--- config.mk ---
export PLATFORM = asap7
export DESIGN_NAME = mem_access
export DESIGN_NICKNAME = d
export VERILOG_FILES = /design/src/rtl/mem_pkg.sv /design/src/rtl/mem_rdbuf.sv /design/src/rtl/mem_access.sv
export SDC_FILE = /design/constraint.sdc
export NUM_CORES = 1
export LEC_CHECK = 0
export ABC_AREA = 1
export BUFFER_PORTS_ARGS = -buffer_cell BUFx2_ASAP7_75t_R
export CAP_MARGIN = 25
export CELL_PAD_IN_SITES_DETAIL_PLACEMENT = 0
export CELL_PAD_IN_SITES_GLOBAL_PLACEMENT = 1
export CORE_ASPECT_RATIO = 1.75
export CORE_MARGIN = 1.2
export CORE_UTILIZATION = 40
export CORNER = WC
export DETAILED_ROUTE_END_ITERATION = 6
export PLACE_DENSITY = 0.87
export SETUP_SLACK_MARGIN = 50.0
export SLEW_MARGIN = 40
export SYNTH_ARGS = -nofsm -noshare
export SYNTH_HDL_FRONTEND = slang
export SYNTH_HIERARCHICAL = 1
export SYNTH_MINIMUM_KEEP_SIZE = 0
export SYNTH_SLANG_ARGS = --single-unit
export TNS_END_PERCENT = 1
--- constraint.sdc ---
# times in ps, capacitances in fF
create_clock -name clk -period 390 [get_ports clk]
set_input_delay 39 -clock clk [delete_from_list [all_inputs] [get_ports clk]]
set_output_delay 39 -clock clk [all_outputs]
set_load 5 [all_outputs]
--- src/rtl/mem_pkg.sv ---
// Shared types and defaults for the MEM-stage SRAM access controller.
package mem_pkg;
    localparam int   DATA_WID_DEF = 16;
    localparam int   ADDR_WID_DEF = 18;
    localparam logic STROBE_OFF   = 1'b1;

    typedef enum logic [1:0] {
        IDLE   = 2'b00,
        SETUP  = 2'b01,
        ACCESS = 2'b10,
        DONE   = 2'b11
    } state_t;
endpackage

--- src/rtl/mem_rdbuf.sv ---
// Single-entry load buffer: last loaded word, kept coherent with stores to it.
module mem_rdbuf
    import mem_pkg::*;
#(
    parameter int DATA_WID = DATA_WID_DEF,
    parameter int ADDR_WID = ADDR_WID_DEF
) (
    input  logic                clk,
    input  logic                rst,
    input  logic [ADDR_WID-1:0] lk_addr,
    output logic                hit,
    output logic [DATA_WID-1:0] hit_data,
    input  logic                fill_en,
    input  logic                upd_en,
    input  logic [ADDR_WID-1:0] wr_addr,
    input  logic [DATA_WID-1:0] wr_data
);
    logic                buf_valid;
    logic [ADDR_WID-1:0] buf_addr;
    logic [DATA_WID-1:0] buf_data;

    assign hit      = buf_valid && (buf_addr == lk_addr);
    assign hit_data = buf_data;

    always_ff @(posedge clk) begin
        if (rst) begin
            buf_valid <= 1'b0;
            buf_addr  <= '0;
            buf_data  <= '0;
        end else if (fill_en) begin
            buf_valid <= 1'b1;
            buf_addr  <= wr_addr;
            buf_data  <= wr_data;
        end else if (upd_en && buf_valid && (buf_addr == wr_addr)) begin
            buf_data  <= wr_data;
        end
    end
endmodule

--- src/rtl/mem_access.sv ---
// MEM-stage controller: one load/store at a time on an async SRAM with fixed wait states.
// Optional single-entry load buffer enabled by defining MEM_RDBUF_EN.
module mem_access
    import mem_pkg::*;
#(
    parameter int DATA_WID = DATA_WID_DEF,
    parameter int ADDR_WID = ADDR_WID_DEF,
    parameter int WAIT_CYC = 1
) (
    input  logic                clk,
    input  logic                rst,
    input  logic                req_valid,
    input  logic                req_we,
    input  logic [ADDR_WID-1:0] req_addr,
    input  logic [DATA_WID-1:0] req_wdata,
    output logic                stall,
    output logic [DATA_WID-1:0] rdata,
    output logic                rdata_valid,
    output logic [ADDR_WID-1:0] sram_addr,
    output logic [DATA_WID-1:0] sram_dq_o,
    output logic                sram_dq_oe,
    input  logic [DATA_WID-1:0] sram_dq_i,
    output logic                sram_ce_n,
    output logic                sram_oe_n,
    output logic                sram_we_n
);
    state_t              state, state_nxt;
    logic [3:0]          cnt;
    logic                lat_we;
    logic                hit_r;
    logic                buf_hit;
    logic [DATA_WID-1:0] buf_data;
    logic                accept, hit_accept, acc_last;

    assign accept     = (state == IDLE) && req_valid;
    assign hit_accept = accept && !req_we && buf_hit;
    assign acc_last   = (state == ACCESS) && (cnt == 4'd0);
    assign stall      = req_valid && (state != DONE);

`ifdef MEM_RDBUF_EN
    mem_rdbuf #(.DATA_WID(DATA_WID), .ADDR_WID(ADDR_WID)) u_rdbuf (
        .clk      (clk),
        .rst      (rst),
        .lk_addr  (req_addr),
        .hit      (buf_hit),
        .hit_data (buf_data),
        .fill_en  (acc_last && !lat_we),
        .upd_en   (acc_last && lat_we),
        .wr_addr  (sram_addr),
        .wr_data  (lat_we ? sram_dq_o : sram_dq_i)
    );
`else
    assign buf_hit  = 1'b0;
    assign buf_data = '0;
`endif

    always_comb begin
        state_nxt  = state;
        sram_ce_n  = STROBE_OFF;
        sram_oe_n  = STROBE_OFF;
        sram_we_n  = STROBE_OFF;
        sram_dq_oe = 1'b0;
        case (state)
            IDLE: begin
                if (req_valid)
                    state_nxt = (!req_we && buf_hit) ? DONE : SETUP;
            end
            SETUP: begin
                sram_ce_n = ~STROBE_OFF;
                if (lat_we) sram_dq_oe = 1'b1;
                else        sram_oe_n  = ~STROBE_OFF;
                state_nxt = ACCESS;
            end
            ACCESS: begin
                sram_ce_n = ~STROBE_OFF;
                if (lat_we) begin
                    sram_dq_oe = 1'b1;
                    sram_we_n  = ~STROBE_OFF;
                end else begin
                    sram_oe_n  = ~STROBE_OFF;
                end
                if (cnt == 4'd0) state_nxt = DONE;
            end
            DONE: begin
                // Hold chip select and data past the strobe; a buffer hit never touches the bus.
                sram_ce_n  = hit_r ? STROBE_OFF : ~STROBE_OFF;
                sram_dq_oe = lat_we;
                state_nxt  = IDLE;
            end
            default: state_nxt = IDLE;
        endcase
    end

    always_ff @(posedge clk) begin
        if (rst) begin
            state       <= IDLE;
            cnt         <= 4'd0;
            lat_we      <= 1'b0;
            hit_r       <= 1'b0;
            sram_addr   <= '0;
            sram_dq_o   <= '0;
            rdata       <= '0;
            rdata_valid <= 1'b0;
        end else begin
            state       <= state_nxt;
            rdata_valid <= 1'b0;
            if (accept) begin
                sram_addr <= req_addr;
                sram_dq_o <= req_wdata;
                lat_we    <= req_we;
                hit_r     <= hit_accept;
            end
            if (hit_accept) begin
                rdata       <= buf_data;
                rdata_valid <= 1'b1;
            end
            if (state == SETUP)
                cnt <= 4'(WAIT_CYC - 1);
            else if ((state == ACCESS) && (cnt != 4'd0))
                cnt <= cnt - 4'd1;
            if (acc_last && !lat_we) begin
                rdata       <= sram_dq_i;
                rdata_valid <= 1'b1;
            end
        end
    end
endmodule

# Yosys cells after proc, flatten, opt, wreduce, memory -nomap -nowiden
# Cells that the tools add are included.
# Widths: inputs -> output; s select.
dict set report totals {
  reg_bits 58
  input_bits 54
  output_inout_bits 56
  elab_cells 38
}
dict set report op_classes {
  n_addsub 1
  n_eq_ne 6
  muxes 11
  reduce_logical 13
}
# cell n
set op_table {}
lappend op_table {{$mux 16} 1}
lappend op_table {{$pmux 2 s4} 1}
lappend op_table {{$mux 1} 6}
lappend op_table {{$ne 2x2->1 const B} 3}
lappend op_table {{$logic_and 1x1->1} 5}
lappend op_table {{$eq 2x2->1 const B} 2}
lappend op_table {{$logic_not 4->1} 1}
lappend op_table {{$mux 2} 2}
lappend op_table {{$reduce_bool 4->1} 1}
lappend op_table {{$reduce_or 2->1} 2}
lappend op_table {{$sub 4x1->4 const B} 1}
lappend op_table {{$reduce_or 3->1} 1}
lappend op_table {{$eq 2x1->1 const B} 1}
lappend op_table {{$logic_not 2->1} 1}
lappend op_table {{$pmux 1 s2} 1}
lappend op_table {{$reduce_and 2->1} 1}
lappend op_table {{$logic_not 1->1} 1}

# Depth between registers and ports, before layout
# Gate-level depths: netlist of run 1.
dict set report logic_depth {
  ltp_word 4
  depth_mapped 6
  ltp_nobuf 5
}

# Worst setup path after synthesis of run 1
# Ideal clock, no wire load.
dict set report synth_timing {
  path_type {register -> register}
  start {reg lat_we}
  end {reg rdata_valid}
  setup_ps 29.2
  arrival_ps 289.6
  t_required_ps 360.8
  path_slack_ps 71.2
  path_stages_with_launch 5
  path_buffers 1
  period_less_slack_ps 318.8
  path_cell_list {DFFHQNx1 > INVx2 > NOR3x2 > BUFx12f > AND3x2}
}
dict set report synth_via {
  elab_chain_len 3
}
# element line_no
set synth_lines {}
lappend synth_lines {{start, declared} mem_access.sv:29} ;# logic lat_we;
lappend synth_lines {{start signal, assigned} mem_access.sv:110} ;# lat_we <= req_we;
lappend synth_lines {{$logic_not 1->1} mem_access.sv:121} ;# if (acc_last && !lat_we) begin
lappend synth_lines {{$logic_and 1x1->1} mem_access.sv:121}
lappend synth_lines {{$mux 1} mem_access.sv:121}
lappend synth_lines {{end signal, assigned} mem_access.sv:106} ;# rdata_valid <= 1'b0;
lappend synth_lines {{end signal, assigned} mem_access.sv:115} ;# rdata_valid <= 1'b1;
lappend synth_lines {{end signal, assigned} mem_access.sv:123} ;# rdata_valid <= 1'b1;
lappend synth_lines {{end, declared} mem_access.sv:18} ;# output logic rdata_valid,
# No other way between the ends.
# A chain may end at the register's enable or synchronous reset.

# Worst setup path after layout of run 1
dict set report layout_timing {
  start {reg state[0]}
  end {out sram_oe_n}
}
dict set report layout_via {
  elab_chain_len 3
  elab_cells_between_ends 4
  classes_between {eq/ne (2); mux (1); reduce/logical (1)}
}
# element line_no
set layout_lines {}
lappend layout_lines {{start, declared} mem_access.sv:27} ;# state_t state, state_nxt;
lappend layout_lines {{start signal, assigned} mem_access.sv:105} ;# state <= state_nxt;
lappend layout_lines {{$eq 2x1->1 / $eq 2x2->1 (equally long branches)} mem_access.sv:63} ;# case (state)
lappend layout_lines {{$reduce_or 2->1 (no line) *} -}
lappend layout_lines {{$mux 1 *} -}
lappend layout_lines {{end, declared} mem_access.sv:24} ;# output logic sram_oe_n,
# Every way passes the cells marked *; elsewhere a longest branch is shown, timed or not.

==> summary.md, run 1 <==
| Metric | Value |
|---|---|
| GRT overflow | `0` |
| H-tree levels | `3` |
| Crit start category | `flop` |
| Largest cells by area after synthesis | `DFFHQNx1 (40%), AOI21x1 (15%), OAI21x1 (15%), INVx1 (8.9%), NAND3x1 (6.0%)` |
| Area grow syn2layout | `40.08%` |
| DRT Wirelength | `882 um` |
| Root Driver | `BUFx4` |
| Initial DRC Count | `22` |
| Initial core utilization | `40.90%` |
| Max VDD drop | `0.001728 V` |
| Core Box Area | `104.2 um^2` |
| Leak | `0.7022 uW` |
| Slew headroom | `45.42%` |
| M3 wire len | `447 um` |
| Period minus WS final | `362.3 ps` |
| FF+latch count, synth | `58` |
| Clock transition at path regs | `30 ps` |
| Hold Path Origin | `req_wdata[5]` |
| Setup TNS Final | `0 ps` |
| Synth area leader | `DFFHQNx1` |
| CTS sink cnt | `58` |
| CTS tree | `done` |
| CP Class | `flop to output pin` |
| WL M2 | `286 um` |
| Most used DFF post-synth | `DFFHQNx1` |
| Reg2Reg Depth | `6` |
| Post-synth ARST share | `0%` |
| Post-synthesis adder-cell area fraction | `0%` |
| Fmax | `2760 MHz` |
| Die width | `10.20 um` |
| First-pass GRT wire length | `1407 um` |
| Reg-to-reg endpoint | `sram_addr[3]` |
| Post-synthesis simple-gate area fraction | `12.24%` |
| Slew Viols, Final | `0` |
| Critical path arrival | `323 ps` |
| Status | `complete, no violations` |
| Antenna Cells | `0` |
| Cell variety after synth | `26` |
| Flop2flop setup slack | `28 ps` |
| Final setup vio count | `0` |
| Total power per unit cell area | `6245 nW/um^2` |
| Unrepaired setup endpoints after global routing | `yes` |
| Total CTS buffers | `9` |
| Fillers | `549` |
| Std-Cell Rows | `50` |
| Tcrit/Tclk final | `92.90%` |
| XOR/XNOR share of the synthesized area | `0.3762%` |
| Via density | `5.134` |
| Via count | `3173` |
| # port buffers | `109` |
| Share of the synthesized area in the top cell type | `39.67%` |
| Seq/Total Area, Yosys | `39.67%` |
| Hold Crit Depth | `4` |
| Mapped Area | `42.63 um^2` |
| Drt first pass iters | `3` |
| Hold Path End | `sram_dq_o[5]` |
| Yosys Warn Count | `32` |
| Synth top cells by count | `INVx1 (87), DFFHQNx1 (58), AOI21x1 (55), OAI21x1 (53), NAND3x1 (16)` |
| Post-detail-place hpwl | `684.6 um` |
| Crit-path max FO | `4` |
| Vias in the first global route | `3262` |
| Max Cap Viol | `0` |
| Die area | `163.8 um^2` |
| Clk_skew | `5.640 ps` |
| Clock latency at the later pin of the worst-skew pair | `89 ps` |
| Post-Syn Nets | `376` |
| Longest Clk Path Bufs | `2` |
| Final nets | `567` |
| Total track usage | `6.723%` |
| Routability cong. | `0.5421` |
| Actual slew at the worst max-slew pin | `174.7 ps` |
| Cells after Synth | `322` |
| Worst hold slack | `2.511 ps` |
| Io pins | `110` |
| Fraction of layout instances using a drive strength above 1 | `44.98%` |
| Critical Path RT | `351 ps` |
| Largest family of logic cells by synthesized area | `compound AO/OA/AOI/OAI gates` |
| Residual DRC count | `0` |
| Wire length on M4 | `97 um` |
| Hold WC Path Type | `primary input to flop` |
| Post-DR wirelength/cell | `1.427 um` |
| Syn Area/Cell | `0.1324 um^2` |
| Post-synthesis compound-gate area fraction | `30.64%` |
| FF-to-FF Start | `state[1]` |
| Hold Fails Final Rpt | `0` |
| Largest net degree at the start of global routing | `38` |
| Final instance area | `59.72 um^2` |
| Dominant cell by count in the synthesized netlist | `INVx1` |
| Detail Route Antenna Nets | `0` |
| DP Area | `52.43 um^2` |
| Die height | `16.06 um` |
| Critical Path End Type | `output pin` |
-- report_power, final --
part           leakage (uW)  internal, uW  switching (uW)  total, uW
registers             0.157           154            3.15        157
logic                 0.515          41.5            64.4        106
clock network        0.0295          60.7            48.9        110
-- layout by cell type, fill, tap and decap left out, types with 3 or more instances in the layout --
master	netlist	layout
INVx3	3	3
NAND2x1	4	4
BUFx3	6	6
NAND3x1	16	16
AOI21x1	55	55
AO21x1	3	3
NAND2x2	3	3
OAI21x1	53	53
BUFx4f	0	5
INVx1	87	87
BUFx4	0	9
BUFx6f	6	10
BUFx2	1	184
NOR2x1	5	4
DFFHQNx1	58	58
-- per-layer routing --
| metal | track usage (%) | up-vias | part of all wire (%) |
|---|---|---|---|
| M1 | - | 1374 | - |
| M2 | 11.30 | 1585 | 32 |
| M3 | 14.19 | 159 | 51 |
| M4 | 3.907 | 55 | 11 |
| M5 | 3.414 | 0 | 5.9 |
| M6 | 0 | 0 | 0 |
| M7 | 0 | - | 0 |
-- flip-flops by register name (all words and copies together) (netlist names) --
name,flops
cnt,4
sram_dq_o,16
lat_we,1
rdata,16
sram_addr,18
state,2
rdata_valid,1
-- metrics by stage --
stage | setup WS, ps | std cells | total power (uW) | utilization (%)
CTS | 24.67 | 603 | 373.3 | 56.24
global route | 12.26 | 618 | 384.4 | 57.29
detailed placement | 53.56 | 529 | 258.4 | 50.29
global placement | 59.84 | 529 | 257.5 | 50.29
finish | 27.68 | 618 | 373.0 | 57.29
floorplan | 71.20 | 322 | 235.7 | -
-- cell families after synthesis --
| logic type | count (synthesis) |
|---|---|
| flops | 58 |
| buf+inv | 112 |
| xor+xnor | 1 |
| simple gates | 38 |
| compound gates | 113 |
-- worst max path at each step --
stage                   from            end  slack (ps)  depth (start not counted)
finish              state[0]      sram_oe_n          28                          4
global route        state[0]     sram_dq_oe          12                          4
CTS                 state[0]      sram_oe_n          25                          4
detailed placement  state[1]  sram_dq_o[11]          54                          4
global placement    state[1]  sram_dq_o[11]          60                          4
floorplan             lat_we    rdata_valid          71                          4
-- worst max-delay path, cell delays in order (launching register included) --
cell,delay (ps)
DFFHQNx1,107
BUFx3,48
NOR2x1,24
OAI21x1,18
BUFx3,39
-- layout make-up --
class	instances	area, um^2	share of cell area [%]
sequential	58	16.91	28.32
timing repair buffer	199	15.32	25.66
clock buffer	16	1.779	2.979
tap	100	2.916	4.883
multi-input combinational	152	18.56	31.08
inverter	93	4.228	7.080
-- repair_timing --
item / in CTS / in global routing
hold buffers: 56 / 15
gates resized for setup: 6 / 0
setup buffers: 2 / 0
endpoints found under the hold margin: 51 / 15
pin swaps: 0 / 0
setup endpoints to repair: 5 / 49
Note: power is estimated with default switching activity, not from simulation.
==> run 2: changes to the inputs <==
- PLACE_DENSITY: 0.87 -> 0.86
==> run 2 against run 1 <==
Clock-buffer cell count unchanged. First-iteration DRC count is 18% higher. Critical path type unchanged. Maximum frequency fell by 0.65%. Non-clock buffer count decreased by 1. Sequential power about the same. Combinational power is essentially flat. Core utilization decreased by 0.25 points. Global-route usage about the same. Design area is 0.44% lower. Final cell count shrank 0.16%. Routed wire length down 1.0%. Critical path depth decreased by 1.
==> summary.md, run 2 (synthesized netlist as in run 1, its figures left out) <==
| Metric | Value |
|---|---|
| GRT overflow | `0 (unchanged)` |
| Clk pwr share | `30.6% (was 29.4%)` |
| Critical Path End Type | `output pin (unchanged)` |
| Initial core utilization | `40.90% (unchanged)` |
| Setup TNS Final | `0 ps (unchanged)` |
| Total CTS buffers | `9 (unchanged)` |
| Post-Place Cells | `523 (was 529)` |
| Max Cap Viol | `0 (unchanged)` |
| Fmax | `2742 MHz (was 2760 MHz)` |
| Clock latency at the later pin of the worst-skew pair | `88 ps (was 89 ps)` |
| Clk_skew | `6.179 ps (was 5.640 ps)` |
| Die width | `10.20 um (unchanged)` |
| Top delay family on crit path | `flip-flops (unchanged)` |
| H-tree levels | `3 (unchanged)` |
| Leak | `0.6917 uW (was 0.7022 uW)` |
| Hold WC Path Type | `primary input to flop (unchanged)` |
| Residual DRC count | `0 (unchanged)` |
| Actual slew at the worst max-slew pin | `169.5 ps (was 174.7 ps)` |
| Max stage delay on crit path | `117 ps (was 107 ps)` |
| Count of non-filler cells in the finished layout | `617 (was 618)` |
| Via density | `5.188 (was 5.134)` |
| Die height | `16.06 um (unchanged)` |
| Most frequent cells in the layout | `BUFx2 (189), INVx1 (87), DFFHQNx1 (57), AOI21x1 (55), OAI21x1 (53) (was BUFx2 (184), INVx1 (87), DFFHQNx1 (58), AOI21x1 (55), OAI21x1 (53))` |
| Fillers | `533 (was 549)` |
| Io pins | `110 (unchanged)` |
| Antenna Cells | `0 (unchanged)` |
| CTS tree | `done (unchanged)` |
| Vias in the first global route | `3240 (was 3262)` |
| Max FFs per register | `18 (unchanged)` |
| Critical-path cell list | `BUFx6f > OA21x2 > BUFx2 (was BUFx3 > NOR2x1 > OAI21x1 > BUFx3)` |
| Max VDD drop | `0.002183 V (was 0.001728 V)` |
| CP Class | `flop to output pin (unchanged)` |
| Critical path buffers and inverters | `2 (unchanged)` |
| Post-detail-place hpwl | `670.7 um (was 684.6 um)` |
| Tcrit/Tclk final | `93.51% (was 92.90%)` |
| # port buffers | `109 (unchanged)` |
| Total power per unit cell area | `6314 nW/um^2 (was 6245 nW/um^2)` |
| DRT Wirelength | `873 um (was 882 um)` |
| Psw | `114.8 uW (was 116.4 uW)` |
| Via count | `3201 (was 3173)` |
| Detail Route Antenna Nets | `0 (unchanged)` |
| Die area | `163.8 um^2 (unchanged)` |
| Std-Cell Rows | `50 (unchanged)` |
| Longest Clk Path Bufs | `2 (unchanged)` |
| Comb pwr share | `27.6% (was 28.5%)` |
| Int Pwr | `259.9 uW (was 255.8 uW)` |
| Crit start category | `flop (unchanged)` |
| Commonest non-fill, non-tap cell in the layout | `BUFx2 (unchanged)` |
| Post-DR wirelength/cell | `1.415 um (was 1.427 um)` |
| Sw frac | `30.58% (was 31.22%)` |
| Core Box Area | `104.2 um^2 (unchanged)` |
| Final setup vio count | `0 (unchanged)` |
| First-pass GRT wire length | `1395 um (was 1407 um)` |
| Initial DRC Count | `26 (was 22)` |
| Hold Fails Final Rpt | `0 (unchanged)` |
| Clock transition at path regs | `31 ps (was 30 ps)` |
| CTS sink cnt | `58 (unchanged)` |
| Slowest cell on crit path | `DFFHQNx2 (was DFFHQNx1)` |
| Status | `complete, no violations (unchanged)` |
| Routability cong. | `0.5261 (was 0.5421)` |
| Area grow syn2layout | `39.47% (was 40.08%)` |
| Total design power | `375.4 uW (was 373.0 uW)` |
| Fraction of layout instances using a drive strength above 1 | `45.07% (was 44.98%)` |
| Period minus WS final | `364.7 ps (was 362.3 ps)` |
| Largest net degree at the start of global routing | `45 (was 38)` |
| Crit-path max FO | `4 (unchanged)` |
| Slew headroom | `47.03% (was 45.42%)` |
| Unrepaired setup endpoints after global routing | `yes (unchanged)` |
| Top reg by flops | `sram_addr (unchanged)` |
| Critical path arrival | `326 ps (was 323 ps)` |
| Total track usage | `6.738% (was 6.723%)` |
| Final nets | `566 (was 567)` |
| Drt first pass iters | `2 (was 3)` |
| Critical Path RT | `351 ps (about the same)` |
| Slew Viols, Final | `0 (unchanged)` |
| Flop pwr share | `41.8% (was 42.1%)` |
| Root Driver | `BUFx4 (unchanged)` |
| Largest regs | `sram_addr x18, rdata x16, sram_dq_o x16 (unchanged)` |
## run 2: cell count changes in the layout (fill, tap and decap cells not counted)
| cell | previous run | this run |
|---|---|---|
| BUFx10 | 1 | 3 |
| BUFx4f | 5 | 1 |
| BUFx3 | 6 | 5 |
| BUFx5 | 0 | 2 |
| BUFx6f | 10 | 5 |
| DFFHQNx2 | 0 | 1 |
| BUFx2 | 184 | 189 |
| DFFHQNx1 | 58 | 57 |
## run 2: worst reg2reg max path: cells and delay by family (launching register included)
family,cells,stage delay (ps)
buf+inv,3,136
flops,1,82
compound gates,2,67
simple gates,1,45
## run 2: area by class of cell
class / instances / area (um^2) / area share, %
clock buffers: 16 / 1.866 / 3.139
multi-input cells: 152 / 18.56 / 31.22
inverters: 93 / 4.228 / 7.111
well taps: 100 / 2.916 / 4.904
repair buffers: 198 / 14.96 / 25.16
flip-flops and latches: 58 / 16.93 / 28.47
## run 2: per-layer routing
layer | global-route usage (%) | routed length, um | up-vias
M6 | 0 | 0 | 0
M2 | 11.39 | 276 | 1613
M7 | 0 | 0 | -
M5 | 4.102 | 68 | 0
M3 | 14.10 | 440 | 159
M4 | 3.323 | 87 | 57
M1 | - | - | 1372
## run 2: power by group through the flow
stage	Clock (uW)	Sequential, uW	Combinational [uW]
after floorplan	0	162	73.9
after global placement	0	162	91.2
after detailed placement	0	162	92.0
after CTS	117	157	103
after global routing	121	157	109
final	115	157	104
## run 2: worst paths after layout
check	startpoint	to	slack (ps)	cells after the start
worst min-delay path	req_wdata[11]	sram_dq_o[11]	2	4
worst max register to register	state[1]	sram_addr[6]	36	6
worst min register to register	rdata[9]	rdata[9]	93	3
worst max-delay path	state[0]	stall	25	3
## run 2: per-stage QoR
stage / utilization [%] / setup slack (ps) / hold WS (ps) / cell area [um^2]
2_1_floorplan: - / 71.20 / 45.77 / 42.63
3_3_place_gp: 49.47 / 50.43 / 72.70 / 51.57
3_5_place_dp: 49.47 / 45.72 / 73.38 / 51.57
4_1_cts: 55.99 / 21.10 / 0.02484 / 58.36
5_1_grt: 57.04 / 11.22 / 0.1342 / 59.46
6_report: 57.04 / 25.31 / 2.329 / 59.46
## run 2: what timing repair did
item,4_1_cts,5_1_grt
hold buffers,59,14
setup buffers,4,1
hold endpoints to repair,51,14
resized for setup,10,0
endpoints found under the setup margin,27,56
cloned,0,0
==> run 3: changes to the inputs <==
- GPL_ROUTABILITY_DRIVEN: unset -> 0
- HOLD_SLACK_MARGIN: unset -> 6.0
==> run 3 against run 2 <==
Final cell count increased by 2.4%. Combinational power about the same. Register-to-register slack got worse by 2 ps. Highest routed layer unchanged.
==> summary.md, run 3 (synthesized netlist as in run 1, its figures left out) <==
| Metric | Value |
|---|---|
| Detail Route Antenna Nets | `0 (unchanged)` |
| Post-Place Cells | `523 (unchanged)` |
| Vias in the first global route | `3454 (was 3240)` |
| Die width | `10.20 um (unchanged)` |
| Drt first pass iters | `2 (unchanged)` |
| Status | `complete, no violations (unchanged)` |
| Hold Path Origin | `rst (was req_wdata[11])` |
| Tcrit/Tclk final | `93.58% (was 93.51%)` |
| Fin worst setup slack | `25.05 ps (was 25.31 ps)` |
| Clock transition at path regs | `30 ps (was 31 ps)` |
| Top reg by flops | `sram_addr (unchanged)` |
| Max FFs per register | `18 (unchanged)` |
| Area grow syn2layout | `42.03% (was 39.47%)` |
| Clk_skew | `6.169 ps (was 6.179 ps)` |
| Period minus WS final | `364.9 ps (was 364.7 ps)` |
| Critical Path RT | `351 ps (about the same)` |
| DRT Wirelength | `880 um (was 873 um)` |
| Via density | `5.172 (was 5.188)` |
| Final nets | `581 (was 566)` |
| Critical path arrival | `326 ps (about the same)` |
| Crit start category | `flop (unchanged)` |
| # port buffers | `109 (unchanged)` |
| Setup TNS Final | `0 ps (unchanged)` |
| GRT overflow | `0 (unchanged)` |
| Leak | `0.7059 uW (was 0.6917 uW)` |
| Clock latency at the later pin of the worst-skew pair | `88 ps (about the same)` |
| Longest Clk Path Bufs | `2 (unchanged)` |
| Count of non-filler cells in the finished layout | `632 (was 617)` |
| Crit-path max FO | `4 (unchanged)` |
| First-pass GRT wire length | `1470 um (was 1395 um)` |
| Max VDD drop | `0.002135 V (was 0.002183 V)` |
| Hold Fails Final Rpt | `0 (unchanged)` |
| Core Util, Final | `58.08% (was 57.04%)` |
| CTS tree | `done (unchanged)` |
| Total track usage | `7.065% (was 6.738%)` |
| CP Class | `flop to output pin (unchanged)` |
| Die area | `163.8 um^2 (unchanged)` |
| Actual slew at the worst max-slew pin | `169.2 ps (was 169.5 ps)` |
| CTS sink cnt | `58 (unchanged)` |
| Hold WC Path Type | `primary input to flop (unchanged)` |
| Via count | `3269 (was 3201)` |
| Post-DR wirelength/cell | `1.392 um (was 1.415 um)` |
| Final setup vio count | `0 (unchanged)` |
| H-tree levels | `3 (unchanged)` |
| Std-Cell Rows | `50 (unchanged)` |
| Root Driver | `BUFx4 (unchanged)` |
| Critical Path End Type | `output pin (unchanged)` |
| Unrepaired setup endpoints after global routing | `yes (unchanged)` |
| Antenna Cells | `0 (unchanged)` |
| Post-detail-place hpwl | `670.7 um (unchanged)` |
| Core Box Area | `104.2 um^2 (unchanged)` |
| Largest net degree at the start of global routing | `45 (unchanged)` |
| Max Cap Viol | `0 (unchanged)` |
| Total CTS buffers | `9 (unchanged)` |
| Multi-input logic area | `18.56 um^2 (unchanged)` |
| Die height | `16.06 um (unchanged)` |
| Largest regs | `sram_addr x18, rdata x16, sram_dq_o x16 (unchanged)` |
| Register area | `16.93 um^2 (unchanged)` |
| Initial core utilization | `40.90% (unchanged)` |
| Fraction of layout instances using a drive strength above 1 | `46.62% (was 45.07%)` |
| Slew Viols, Final | `0 (unchanged)` |
| Fmax | `2740 MHz (was 2742 MHz)` |
| Worst setup path startpoint | `state[0] (unchanged)` |
| Initial DRC Count | `20 (was 26)` |
| Most frequent cells in the layout | `BUFx2 (204), INVx1 (87), DFFHQNx1 (57), AOI21x1 (55), OAI21x1 (53) (was BUFx2 (189), INVx1 (87), DFFHQNx1 (57), AOI21x1 (55), OAI21x1 (53))` |
| Fillers | `531 (was 533)` |
| Total power per unit cell area | `6235 nW/um^2 (was 6314 nW/um^2)` |
| Commonest non-fill, non-tap cell in the layout | `BUFx2 (unchanged)` |
| FF-to-FF Start | `state[1] (unchanged)` |
| Residual DRC count | `0 (unchanged)` |
| Io pins | `110 (unchanged)` |
| Slew headroom | `47.14% (was 47.03%)` |
| DP Worst Slack | `45.72 ps (unchanged)` |
[run 3: cell count changes in the layout (fill, tap and decap cells not counted)]
cell   change
BUFx2     +15
[run 3: per-stage QoR]
step / hold slack [ps] / cell area (um^2) / power [uW]
after floorplan: 45.77 / 42.63 / 235.7
after global placement: 72.70 / 51.57 / 253.4
after detailed placement: 73.38 / 51.57 / 254.2
after CTS: 9.412 / 60.48 / 379.9
after global routing: 9.956 / 60.55 / 390.0
final: 13.53 / 60.55 / 377.5
[run 3: final cells by class]
type / instances / share of cell area, %
clock buffer: 16 / 3.082
inverter: 93 / 6.983
multi-input combinational: 152 / 30.65
sequential: 58 / 27.96
tap: 100 / 4.816
timing repair buffer: 213 / 26.51
[run 3: per-layer routing]
layer	vias up	part of all wire (%)	wire, um	track usage, %
M7	-	0	0	0
M6	0	0	0	0
M5	0	6.8	60	3.979
M4	57	9.9	87	3.374
M3	159	52	455	15.20
M2	1651	31	277	11.82
M1	1402	-	-	-
[run 3: worst paths after layout]
| check | to | slack (ps) | depth (start not counted) |
|---|---|---|---|
| worst max register to register | sram_addr[6] | 34 | 6 |
| worst min-delay path | rdata[11] | 14 | 3 |
| worst min register to register | rdata[9] | 93 | 3 |
| worst max-delay path | stall | 25 | 3 |
[run 3: power by group]
group          internal (uW)  total (uW)  leakage [uW]  switching (uW)
clock                   66.8         115        0.0323            48.2
sequential               154         157         0.158            3.18
combinational           40.9         105         0.516            64.0
[run 3: critical path, cell delays in order, from the launching register on]
cell,delay (ps)
DFFHQNx2,117
BUFx6f,42
OA21x2,36
BUFx2,42
[run 3: timing repair]
action | 4_1_cts | 5_1_grt
gates resized for setup | 10 | 0
endpoints found under the setup margin | 27 | 56
endpoints found under the hold margin | 52 | 0
hold buffers | 88 | 0
cloned | 0 | 0
setup buffers | 4 | 1
